**config.mk**
```make
export PLATFORM = asap7
export DESIGN_NAME = addsub_scheduler
export DESIGN_NICKNAME = d
export VERILOG_FILES = /design/src/rtl/addsub_scheduler_pkg.sv /design/src/rtl/adder_subtractor_8.sv /design/src/rtl/addsub_scheduler.sv
export SDC_FILE = /design/constraint.sdc
export NUM_CORES = 1
export LEC_CHECK = 0
export ABC_CLOCK_PERIOD_IN_PS = 550
export BUFFER_PORTS_ARGS = -buffer_cell BUFx2_ASAP7_75t_R
export CAP_MARGIN = 20
export CORE_ASPECT_RATIO = 0.75
export CORE_MARGIN = 2
export CORE_UTILIZATION = 29
export CORNER = TC
export CTS_CLUSTER_DIAMETER = 30
export CTS_CLUSTER_SIZE = 24
export DETAILED_ROUTE_END_ITERATION = 7
export MAX_ROUTING_LAYER = M5
export PLACE_DENSITY = 0.51
export RECOVER_POWER = 100
export SLEW_MARGIN = 20
export SYNTH_ARGS = -nofsm -noshare
export SYNTH_HDL_FRONTEND = slang
export SYNTH_SLANG_ARGS = --single-unit
```
**constraint.sdc**
```tcl
# times in ps, capacitances in fF
create_clock -name i_clk -period 550 [get_ports i_clk]
set_input_delay 27.5 -clock i_clk [delete_from_list [all_inputs] [get_ports i_clk]]
set_output_delay 27.5 -clock i_clk [all_outputs]
set_load 2 [all_outputs]
```
**src/rtl/addsub_scheduler_pkg.sv**
```systemverilog
// rtl/addsub_scheduler_pkg.sv - shared encodings for the add/sub scheduler
package addsub_scheduler_pkg;

  typedef enum logic [1:0] {
    ST_IDLE = 2'd0,
    ST_CALC = 2'd1,
    ST_DONE = 2'd2
  } state_t;

  localparam logic OP_ADD = 1'b0;
  localparam logic OP_SUB = 1'b1;

  localparam logic ID_REQ0 = 1'b0;
  localparam logic ID_REQ1 = 1'b1;

endpackage

```
**src/rtl/adder_subtractor_8.sv**
```systemverilog
// rtl/adder_subtractor_8.sv - 8-bit add/subtract unit with carry-in, carry-out and signed overflow
module adder_subtractor_8
  import addsub_scheduler_pkg::*;
(
  input  logic [7:0] x,
  input  logic [7:0] y,
  input  logic       sel,
  input  logic       cin,
  output logic [7:0] result,
  output logic       cout,
  output logic       overflow
);

  logic [7:0] y_eff;

  always_comb begin
    y_eff            = (sel == OP_SUB) ? ~y : y;
    {cout, result}   = {1'b0, x} + {1'b0, y_eff} + {8'b0, cin};
    // Signed overflow: both addends share a sign that the sum does not.
    overflow         = (x[7] == y_eff[7]) && (result[7] != x[7]);
  end

endmodule

```
**src/rtl/addsub_scheduler.sv**
```systemverilog
// rtl/addsub_scheduler.sv - round-robin sharing of one 8-bit add/sub unit across two requesters
// Optional ADDSUB_SCHEDULER_SAT_EN: saturate the result to the signed limit on overflow.
module addsub_scheduler
  import addsub_scheduler_pkg::*;
#(
  parameter int WIDTH = 16,
  parameter int NPASS = WIDTH / 8
) (
  input  logic             i_clk,
  input  logic             i_rst,
  input  logic             i_req0_valid,
  output logic             o_req0_ready,
  input  logic [WIDTH-1:0] i_req0_a,
  input  logic [WIDTH-1:0] i_req0_b,
  input  logic             i_req0_op,
  input  logic             i_req1_valid,
  output logic             o_req1_ready,
  input  logic [WIDTH-1:0] i_req1_a,
  input  logic [WIDTH-1:0] i_req1_b,
  input  logic             i_req1_op,
  output logic             o_rsp_valid,
  input  logic             i_rsp_ready,
  output logic [WIDTH-1:0] o_rsp_result,
  output logic             o_rsp_cout,
  output logic             o_rsp_overflow,
  output logic             o_rsp_id
);

  localparam int CW = (NPASS > 1) ? $clog2(NPASS) : 1;

  state_t           state_q, state_d;
  logic             last_q;
  logic [WIDTH-1:0] a_q, b_q, res_q;
  logic             op_q, carry_q, ovf_q, id_q;
  logic [CW-1:0]    pass_q;
  logic             grant0, grant1, accept, last_pass;
  logic [7:0]       unit_x, unit_y, unit_r;
  logic             unit_cin, unit_cout, unit_ovf;

  // On a tie, the requester that was not granted last wins.
  always_comb begin
    grant0 = i_req0_valid && (!i_req1_valid || (last_q == ID_REQ1));
    grant1 = i_req1_valid && (!i_req0_valid || (last_q == ID_REQ0));
  end

  assign o_req0_ready = !i_rst && (state_q == ST_IDLE) && grant0;
  assign o_req1_ready = !i_rst && (state_q == ST_IDLE) && grant1;
  assign accept       = o_req0_ready || o_req1_ready;
  assign last_pass    = (pass_q == CW'(NPASS - 1));

  assign unit_x   = a_q[8*pass_q +: 8];
  assign unit_y   = b_q[8*pass_q +: 8];
  assign unit_cin = (pass_q == '0) ? op_q : carry_q;

  adder_subtractor_8 u_unit (
    .x        (unit_x),
    .y        (unit_y),
    .sel      (op_q),
    .cin      (unit_cin),
    .result   (unit_r),
    .cout     (unit_cout),
    .overflow (unit_ovf)
  );

  always_comb begin
    state_d = state_q;
    case (state_q)
      ST_IDLE: if (accept) state_d = ST_CALC;
      ST_CALC: if (last_pass) state_d = ST_DONE;
      ST_DONE: if (i_rsp_ready) state_d = ST_IDLE;
      default: state_d = ST_IDLE;
    endcase
  end

  always_ff @(posedge i_clk) begin
    if (i_rst) begin
      state_q <= ST_IDLE;
      last_q  <= ID_REQ1;
      a_q     <= '0;
      b_q     <= '0;
      op_q    <= OP_ADD;
      id_q    <= ID_REQ0;
      pass_q  <= '0;
      res_q   <= '0;
      carry_q <= 1'b0;
      ovf_q   <= 1'b0;
    end else begin
      state_q <= state_d;
      case (state_q)
        ST_IDLE: begin
          if (accept) begin
            a_q    <= o_req1_ready ? i_req1_a : i_req0_a;
            b_q    <= o_req1_ready ? i_req1_b : i_req0_b;
            op_q   <= o_req1_ready ? i_req1_op : i_req0_op;
            id_q   <= o_req1_ready;
            last_q <= o_req1_ready;
            pass_q <= '0;
          end
        end
        ST_CALC: begin
          res_q[8*pass_q +: 8] <= unit_r;
          carry_q              <= unit_cout;
          pass_q               <= pass_q + CW'(1);
          if (last_pass) begin
            ovf_q <= unit_ovf;
`ifdef ADDSUB_SCHEDULER_SAT_EN
            // A positive A can only overflow upward, a negative A only downward.
            if (unit_ovf)
              res_q <= a_q[WIDTH-1] ? {1'b1, {(WIDTH-1){1'b0}}} : {1'b0, {(WIDTH-1){1'b1}}};
`endif
          end
        end
        default: ;
      endcase
    end
  end

  assign o_rsp_valid    = (state_q == ST_DONE);
  assign o_rsp_result   = res_q;
  assign o_rsp_cout     = carry_q;
  assign o_rsp_overflow = ovf_q;
  assign o_rsp_id       = id_q;

endmodule

```
---- After elaboration in Yosys (flattened, before gate mapping) ----
Index checks and enable logic that the tools add are counted.
W data, S select, Z words.
operators by class
  shifts and indexed selects .............. 4
  add/sub/neg operators ................... 4
  muxes and demuxes ....................... 12
  equality and inequality tests ........... 7
  bitwise gates (word level) .............. 2
  reductions and logical operators ........ 18
operators with widths
  kind                       count
  $neg A4 Y34                1
  $shift A8 B34 Y16 const A  1
  $shiftx A8 B34 Y16         1
  $mux W16                   2
  $shiftx A16 B5 Y8          2
  $bwmux W16                 1
  $add A8 B8 Y9              1
  $add A9 B1 Y9              1
  $mux W8                    1
  $not A8 Y8                 1
  $logic_and A1 B1 Y1        6
  $mux W2                    3
  $pmux W2 S3                1
  $reduce_and A2 Y1          3
  $ne A2 B2 Y1 const B       2
  $logic_not A1 Y1           3
  $logic_or A1 B1 Y1         3
  $mux W1                    3
  $reduce_and A3 Y1          1
  $eq A2 B1 Y1 const B       1
  $eq A2 B2 Y1 const B       1
  $logic_not A2 Y1           1
  $ne A2 B1 Y1 const B       1
  $pmux W1 S2                1
  5 further kinds            5
storage, ports and cells
  flip-flop bits (word level) ............. 56
  logic and storage cells ................. 57
  input port bits ......................... 71
  output and inout bits ................... 22

---- Depth between registers and ports, before layout ----
Gate-level depths: netlist of the first run.
  word-level depth ........................ 7
  mapped depth ............................ 13
  mapped depth without buffers ............ 10

---- Cells and area by module ----
Synthesis of the first run repeated with hierarchy kept, for this count alone.
unflattened totals
  cell total of the unflattened synthesis .. 435
  area total of the unflattened synthesis .. 56.964 um^2
by module, submodules not included
  module              area an instance (um^2)  cells an instance  instances  sequential area each (um^2)
  addsub_scheduler    45.825                   336                1          16.330
  adder_subtractor_8  11.139                   99                 1          0.000

---- Worst setup path before layout of the first run ----
Ideal clock, no wire load.
  kind .................................... reg-to-reg
  from .................................... register pass_q, in the netlist last_pass
  to ...................................... register res_q[13], in the netlist o_rsp_result[13]
  arrival time ............................ 443.6 ps
  required time ........................... 531.0 ps
  library setup time ...................... 19.0 ps
  period minus slack after synthesis ...... 462.6 ps
  path slack .............................. 87.4 ps
  buffers on the path ..................... 3
  cell stages (with the launch flop) ...... 14
  cells stage by stage .................... DFFHQNx1 > BUFx3 > BUFx6f > BUFx2 > AND2x2 > AO21x1 > XOR2x2 > FAx1 > OR2x2 > OAI22x1 > OR4x1 > AO32x2 > XNOR2x2 > AO22x2
between the ends
  cells in the longest elaborated chain, start to end .. 7
  elaborated cells on any way between the ends .. 11
  those cells by class .................... add/sub (3); shift (4); mux (3); bitwise (1)
RTL lines
  what                            line                      RTL
  start: declaration              addsub_scheduler.sv:35    logic [CW-1:0] pass_q;
  start signal: assignment        addsub_scheduler.sv:103   pass_q <= pass_q + CW'(1);
  $shiftx A16 B5 Y8               addsub_scheduler.sv:52    assign unit_y = b_q[8*pass_q +: 8];
  $not A8 Y8                      adder_subtractor_8.sv:17  y_eff = (sel == OP_SUB) ? ~y : y;
  $mux W8                         adder_subtractor_8.sv:17
  $add A8 B8 Y9                   adder_subtractor_8.sv:18  {cout, result} = {1'b0, x} + {1'b0, y_eff} + {8'b0, cin};
  $add A9 B1 Y9                   adder_subtractor_8.sv:18
  $shiftx A8 B34 Y16              addsub_scheduler.sv:101   res_q[8*pass_q +: 8] <= unit_r;
  $bwmux W16 *                    addsub_scheduler.sv:101
  end signal: indexed assignment  addsub_scheduler.sv:101
  end: declaration                addsub_scheduler.sv:33    logic [WIDTH-1:0] a_q, b_q, res_q;
Mark *: on every way between the ends. The rest lies on a longest branch, timed or not.
A chain may end at the register's enable or synchronous reset.

---- Final worst setup path of the first run ----
  from .................................... register pass_q, in the netlist last_pass
  to ...................................... register res_q[7], in the netlist o_rsp_result[7]
The elaborated chain is that of the path after synthesis.

==> run summary, run 1 <==
### Clocking
• buffer levels on the longest clock path: 2
• clock sinks: 56
• number of buffers created by CTS: 5
• register clock-pin slew on the reported worst setup and hold paths: 31 ps
• number of buffers added for setup after CTS: 0
• clock network latency to the later pin of the worst-skew pair: 62 ps
• hold-fix buffers at CTS: 34
• Resized Gates After CTS: 0
• library cell used as clock root buffer: BUFx4_ASAP7_75t_R
• clock tree from TritonCTS: done
• count of H-tree levels built during CTS: 2

### Final layout
• final std cells w/o fill: 627
• Layout area overhead: 20.6%
• Layout Utilization: 36.1%
• final net count: 615
• Non-Filler Cell Area, Final: 63.2 um2
• fraction of layout instances using a drive strength above 1: 52.9%
• total inserted antenna cells: 0

### Placement
• number of buffers added on ports: 92
• worst slack after detailed placement: 113 ps
• final estimated routing congestion in global placement: 0.578
• Cells after DPL: 585
• estimated wirelength of the detail-placed design: 1060 um
• Placed Area: 59.6 um2

### STA
• actual transition at the worst max-transition pin: 259 ps
• max-slew violation count: 0
• unrepaired setup endpoints after global routing: false
• top achievable clock speed: 2220 MHz
• post-route minimum period: 450 ps
• Hold Worst Slack: 1.09 ps
• hold violation total from the final report: 0
• relative slew slack: 19.0%
• final cycle utilization of the critical path: 81.8%
• setup total negative slack: 0 ps
• Setup-failing EPs final: 0
• post-route worst setup slack: 100 ps
• Final Skew: 3.95 ps

### Job
• max-cap check violation count: 0

### Power and ir drop
• peak ir drop on the vdd network: 0.00174 V
• reported leakage power: 55.8 nW
• total power after layout: 0.459 mW
• power density over the cells: 7260 nW/um2

### Logic synthesis
• most instantiated cells after synthesis: OA211x2_ASAP7_75t_R (76), INVx1_ASAP7_75t_R (65), DFFHQNx1_ASAP7_75t_R (56), NAND2x1_ASAP7_75t_R (50), AND2x2_ASAP7_75t_R (27)
• Avg Inst Size Synth: 0.121 um2
• cell count after synthesis: 434
• dominant cells by area after synthesis: DFFHQNx1_ASAP7_75t_R (31%), OA211x2_ASAP7_75t_R (17%), NAND2x1_ASAP7_75t_R (8.3%)
• sequential share of the synthesized area: 31.2%
• synthesized net count: 507
• predominant post-synthesis flop cell: DFFHQNx1_ASAP7_75t_R
• share of the synthesized area in the top cell type: 31.2%
• cell accounting for the most synthesized area: DFFHQNx1_ASAP7_75t_R
• Ys Warns: 1
• most common cell in the netlist: OA211x2_ASAP7_75t_R
• post-synth cell types: 31
• share of flip-flops with an asynchronous set or reset: 0%
• cell area after synthesis: 52.4 um2
• flip-flop and latch count after synthesis: 56

### Detailed routing
• Avg WL per Cell: 2.13 um
• count of TritonRoute iterations in the first routing pass: 4
• routed via count: 4079
• DRC violation count after routing: 0
• total detailed-routing wirelength: 1330 um
• post-DR vias/cell: 6.51
• 1st-iter DRT viols: 68
• ANT nets after route: 0

### Floorplan
• die height: 15.6 um
• Core ar.: 175 um2
• die outline area: 305 um2
• number of placement rows: 42
• Top-Level Pins: 93
• Initial Utilization: 29.9%
• Die X: 19.5 um

### GRT
• wire length of the first global-routing pass: 2010 um
• pin count of the biggest net entering global routing: 71
• overall fraction of global-route tracks in use: 6.68%
• vias in the first global route: 3825
• GR Overflow Total: 0

### Critical path
• Arr. time, crit path: 510 ps
• sort of element at the end of the critical path: register
• cell-by-cell listing of the critical path: INVx1 > BUFx2 > AOI21x1 > FAx1 > OR2x2 > OAI22x1 > OR4x1 > AO32x1 > OA211x2 > AO221x1
• required time of the critical path: 610 ps
• standard cell with the maximum stage delay on the critical path: DFFHQNx1_ASAP7_75t_R
• crit path launch type: register
• type of the worst setup path: register to register
• r2r worst-path depth: 10
• critical-path maximum fanout: 21
• worst stage delay on the critical path: 81 ps
• worst flop-to-flop path endpoint: o_rsp_result[7]
• R2R Setup Slk: 100 ps
• source of the critical timing path: last_pass
• launching point of the worst reg2reg path: last_pass

### Hold path
• capture endpoint of the worst hold path: state_q[1]
• hold crit path type: input port to register
• number of cells traversed by the worst hold path: 2
• startpoint of the tightest hold check path: i_rst

### Run status
• outcome: completed

state kept, by name, summed over array words and instances (netlist names):
name            cells
b_q                16
a_q                16
o_rsp_id            1
state_q             2
o_rsp_result       16
last_q              1
o_rsp_overflow      1
last_pass           1
o_rsp_cout          1
op_q                1
layer usage:
layer / routed length (um) / track usage (%)
M2: 618 / 12.7
M3: 515 / 8.07
M4: 116 / 2.57
M5: 83 / 2.09
M6: 0 / -
M7: 0 / -
cell usage in the layout (no fill, tap or decap), types with 4 or more instances in the layout:
master / Yosys / layout
BUFx4_ASAP7_75t_R: 0 / 5
AND2x2_ASAP7_75t_R: 27 / 27
OA211x2_ASAP7_75t_R: 76 / 76
AOI21x1_ASAP7_75t_R: 8 / 8
OR3x1_ASAP7_75t_R: 21 / 21
NAND2x1_ASAP7_75t_R: 50 / 50
XOR2x2_ASAP7_75t_R: 13 / 13
AND3x1_ASAP7_75t_R: 11 / 11
NOR2x1_ASAP7_75t_R: 11 / 11
BUFx2_ASAP7_75t_R: 19 / 128
AO32x1_ASAP7_75t_R: 3 / 4
INVx1_ASAP7_75t_R: 65 / 66
OA21x2_ASAP7_75t_R: 9 / 9
DFFHQNx1_ASAP7_75t_R: 56 / 56
AO21x1_ASAP7_75t_R: 13 / 13
XNOR2x2_ASAP7_75t_R: 15 / 15
area by class of cell:
class / instances / area, um2
multi-input cells: 281 / 30.6
inverters: 66 / 2.89
fillers: 867 / 112
flip-flops and latches: 56 / 16.3
well taps: 84 / 2.45
clock buffers: 8 / 1.14
repair buffers: 132 / 9.81
worst max-delay path by stage:
stage / depth (start not counted) / to / slack, ps
after floorplan: 13 / o_rsp_result[13] / 87
after global placement: 10 / o_rsp_result[13] / 118
after detailed placement: 10 / o_rsp_result[13] / 113
after CTS: 10 / o_rsp_result[7] / 111
after global routing: 10 / o_rsp_result[15] / 81
final: 10 / o_rsp_result[7] / 100
cells by family after synthesis:
kind of cell / Yosys count / synth area share [%]
XOR/XNOR: 28 / 8.57
flip-flops: 56 / 31.2
adder cells (fa/ha/maj): 5 / 1.53
AND/OR/NAND/NOR: 126 / 21.4
buffers and inverters: 97 / 10.5
AO/OA/AOI/OAI: 122 / 26.9
critical path: cells and delay by family (launching register included):
family	cells	cell delay [ps]
buf+inv	2	76
compound gates	5	151
simple gates	2	82
fa+ha+maj	1	56
flops	1	81
where the power goes:
part,internal (mW),switching [mW]
clock,0.0397,0.0404
combinational,0.114,0.0998
sequential,0.149,0.0155
total,0.303,0.156
(Power assumes the default switching activity.)
==> run 2, diff against run 1 <==
--- a/config.mk
+++ b/config.mk
@@ -5,7 +5,7 @@
 export SDC_FILE = /design/constraint.sdc
 export NUM_CORES = 1
 export LEC_CHECK = 0
-export ABC_CLOCK_PERIOD_IN_PS = 550
+export ABC_CLOCK_PERIOD_IN_PS = 440
 export BUFFER_PORTS_ARGS = -buffer_cell BUFx2_ASAP7_75t_R
 export CAP_MARGIN = 20
 export CORE_ASPECT_RATIO = 0.75
==> constraint.sdc (replaced) <==
# times in ps, capacitances in fF
create_clock -name i_clk -period 440 [get_ports i_clk]
set_input_delay 22 -clock i_clk [delete_from_list [all_inputs] [get_ports i_clk]]
set_output_delay 22 -clock i_clk [all_outputs]
set_load 2 [all_outputs]
==> run 2 against run 1 <==
- clock skew rose by 1.4 ps
- first-iteration DRC count rose by 69%
- count of clock-buffer cells in the layout fell by 1
- sequential power rose by 24%
- maximum frequency rose by 8.7%
- total power rose by 23%
- critical path type unchanged
- critical endpoint is now o_rsp_result[13]
==> run summary, run 2 (synthesized netlist as in run 1, its figures left out) <==
### Critical path
• r2r worst-path depth: 10
• critical-path maximum fanout: 6
• Arr. time, crit path: 466 ps
• kind of cell adding the most delay to the critical path: simple AND/OR/NAND/NOR gates
• cell-by-cell listing of the critical path: AND2x4 > AO21x1 > XOR2x2 > FAx1 > OR2x2 > OAI22x1 > OR4x1 > AO32x2 > XNOR2x2 > AO22x2
• R2R Setup Slk: 26 ps
• sort of element at the end of the critical path: register
• worst flop-to-flop path endpoint: o_rsp_result[13]
• crit path launch type: register
• required time of the critical path: 492 ps
• type of the worst setup path: register to register
• standard cell with the maximum stage delay on the critical path: DFFHQNx1_ASAP7_75t_R
• worst stage delay on the critical path: 75 ps
• launching point of the worst reg2reg path: last_pass
• buffers plus inverters on the worst setup path: 0

### Floorplan
• Top-Level Pins: 93
• Die X: 19.5 um
• die height: 15.6 um
• Core ar.: 175 um2
• Initial Utilization: 29.9%
• die outline area: 305 um2
• number of placement rows: 42

### Power and ir drop
• Switching Power: 0.196 mW
• reported leakage power: 56.1 nW
• part of the power in the clock network: 15.6%
• Gate power share: 47.9%
• peak ir drop on the vdd network: 0.00205 V
• switching part of the total: 34.8%
• fraction of power consumed by sequential logic: 36.5%
• power density over the cells: 8860 nW/um2
• Internal: 0.367 mW

### Clocking
• register clock-pin slew on the reported worst setup and hold paths: 32 ps
• number of buffers added for setup after CTS: 0
• library cell used as clock root buffer: BUFx4_ASAP7_75t_R
• clock sinks: 56
• clock tree from TritonCTS: done
• buffer levels on the longest clock path: 2
• count of H-tree levels built during CTS: 2
• hold-fix buffers at CTS: 35
• number of buffers created by CTS: 5
• Resized Gates After CTS: 0
• clock network latency to the later pin of the worst-skew pair: 63 ps

### Hold path
• capture endpoint of the worst hold path: last_pass
• hold crit path type: input port to register
• startpoint of the tightest hold check path: i_req0_valid
• number of cells traversed by the worst hold path: 4

### GRT
• GR Overflow Total: 0
• overall fraction of global-route tracks in use: 6.63%
• wire length of the first global-routing pass: 2020 um
• vias in the first global route: 3935
• pin count of the biggest net entering global routing: 45

### Detailed routing
• routed via count: 4083
• total detailed-routing wirelength: 1330 um
• M2 Routed Length: 618 um
• DRC violation count after routing: 0
• ANT nets after route: 0
• M3 wire len: 528 um
• M4 wire len: 107 um
• 1st-iter DRT viols: 115
• Avg WL per Cell: 2.10 um
• count of TritonRoute iterations in the first routing pass: 3
• post-DR vias/cell: 6.44
• highest metal used: M5

### Final layout
• number of fill cells in the layout: 921
• Layout Utilization: 36.3%
• final net count: 622
• fraction of layout instances using a drive strength above 1: 53.8%
• most common library cell in the layout ignoring fill and taps: BUFx2_ASAP7_75t_R
• leading cell types in the layout, fill and taps excluded: BUFx2_ASAP7_75t_R (132), OA211x2_ASAP7_75t_R (76), INVx1_ASAP7_75t_R (65)
• Layout area overhead: 21.3%
• total inserted antenna cells: 0
• final std cells w/o fill: 634
• Non-Filler Cell Area, Final: 63.6 um2

### Run status
• outcome: completed

### Placement
• number of buffers added on ports: 92
• Cells after DPL: 591
• final estimated routing congestion in global placement: 0.573
• worst slack after detailed placement: 24.4 ps
• estimated wirelength of the detail-placed design: 1070 um
• Placed Area: 60.3 um2

### STA
• unrepaired setup endpoints after global routing: false
• actual transition at the worst max-transition pin: 126 ps
• Setup-failing EPs final: 0
• max-slew violation count: 0
• hold violation total from the final report: 0
• post-route worst setup slack: 26.4 ps
• final cycle utilization of the critical path: 94.0%
• Final Skew: 5.33 ps
• post-route minimum period: 414 ps
• relative slew slack: 60.5%
• top achievable clock speed: 2420 MHz
• setup total negative slack: 0 ps

### Job
• max-cap check violation count: 0

run 2: changes by cell type in the layout (fill, tap and decap cells not counted), sizes merged:
cell  change
BUF       +6
INV       +1
run 2: how the worst max path moves through the flow:
stage / startpoint / to / slack [ps] / cells past startpoint
floorplan: last_pass / o_rsp_result[5] / -7 / 13
global placement: last_pass / o_rsp_result[13] / 29 / 10
detailed placement: last_pass / o_rsp_result[13] / 24 / 10
CTS: last_pass / o_rsp_result[13] / 25 / 10
global route: last_pass / o_rsp_cout / 14 / 10
finish: last_pass / o_rsp_result[13] / 26 / 10
run 2: stage by stage:
stage                     hold WS, ps  power (mW)
after floorplan                  34.8       0.439
after global placement           50.9       0.479
after detailed placement         51.0       0.480
after CTS                        2.49       0.569
after global routing             1.31       0.586
final                            3.57       0.563
run 2: area by class of cell:
class,count,area (um2),area share [%]
inverters,66,2.92,4.59
clock inverters,1,0.117,0.183
flip-flops and latches,56,16.3,25.7
clock buffers,7,0.831,1.31
well taps,84,2.45,3.85
multi-input cells,281,30.6,48.2
repair buffers,139,10.3,16.2
run 2: power groups by stage:
stage | Combinational (mW) | Clock, mW | Sequential [mW]
after floorplan | 0.231 | 0 | 0.208
after global placement | 0.266 | 0 | 0.213
after detailed placement | 0.267 | 0 | 0.213
after CTS | 0.273 | 0.0895 | 0.206
after global routing | 0.284 | 0.0941 | 0.207
final | 0.270 | 0.0881 | 0.205
run 2: layer usage:
layer	vias up	global-route usage [%]
M3	170	8.44
M1	1689	-
M6	0	-
M4	56	2.42
M2	2168	12.4
M7	-	-
M5	0	1.81
run 2: worst reg2reg max path: stages (launching register included):
cell and delay (ps):
DFFHQNx1_ASAP7_75t_R 75, AND2x4_ASAP7_75t_R 31, AO21x1_ASAP7_75t_R 23, XOR2x2_ASAP7_75t_R 29, FAx1_ASAP7_75t_R 48, OR2x2_ASAP7_75t_R 39, OAI22x1_ASAP7_75t_R 11, OR4x1_ASAP7_75t_R 45
AO32x2_ASAP7_75t_R 49, XNOR2x2_ASAP7_75t_R 34, AO22x2_ASAP7_75t_R 22
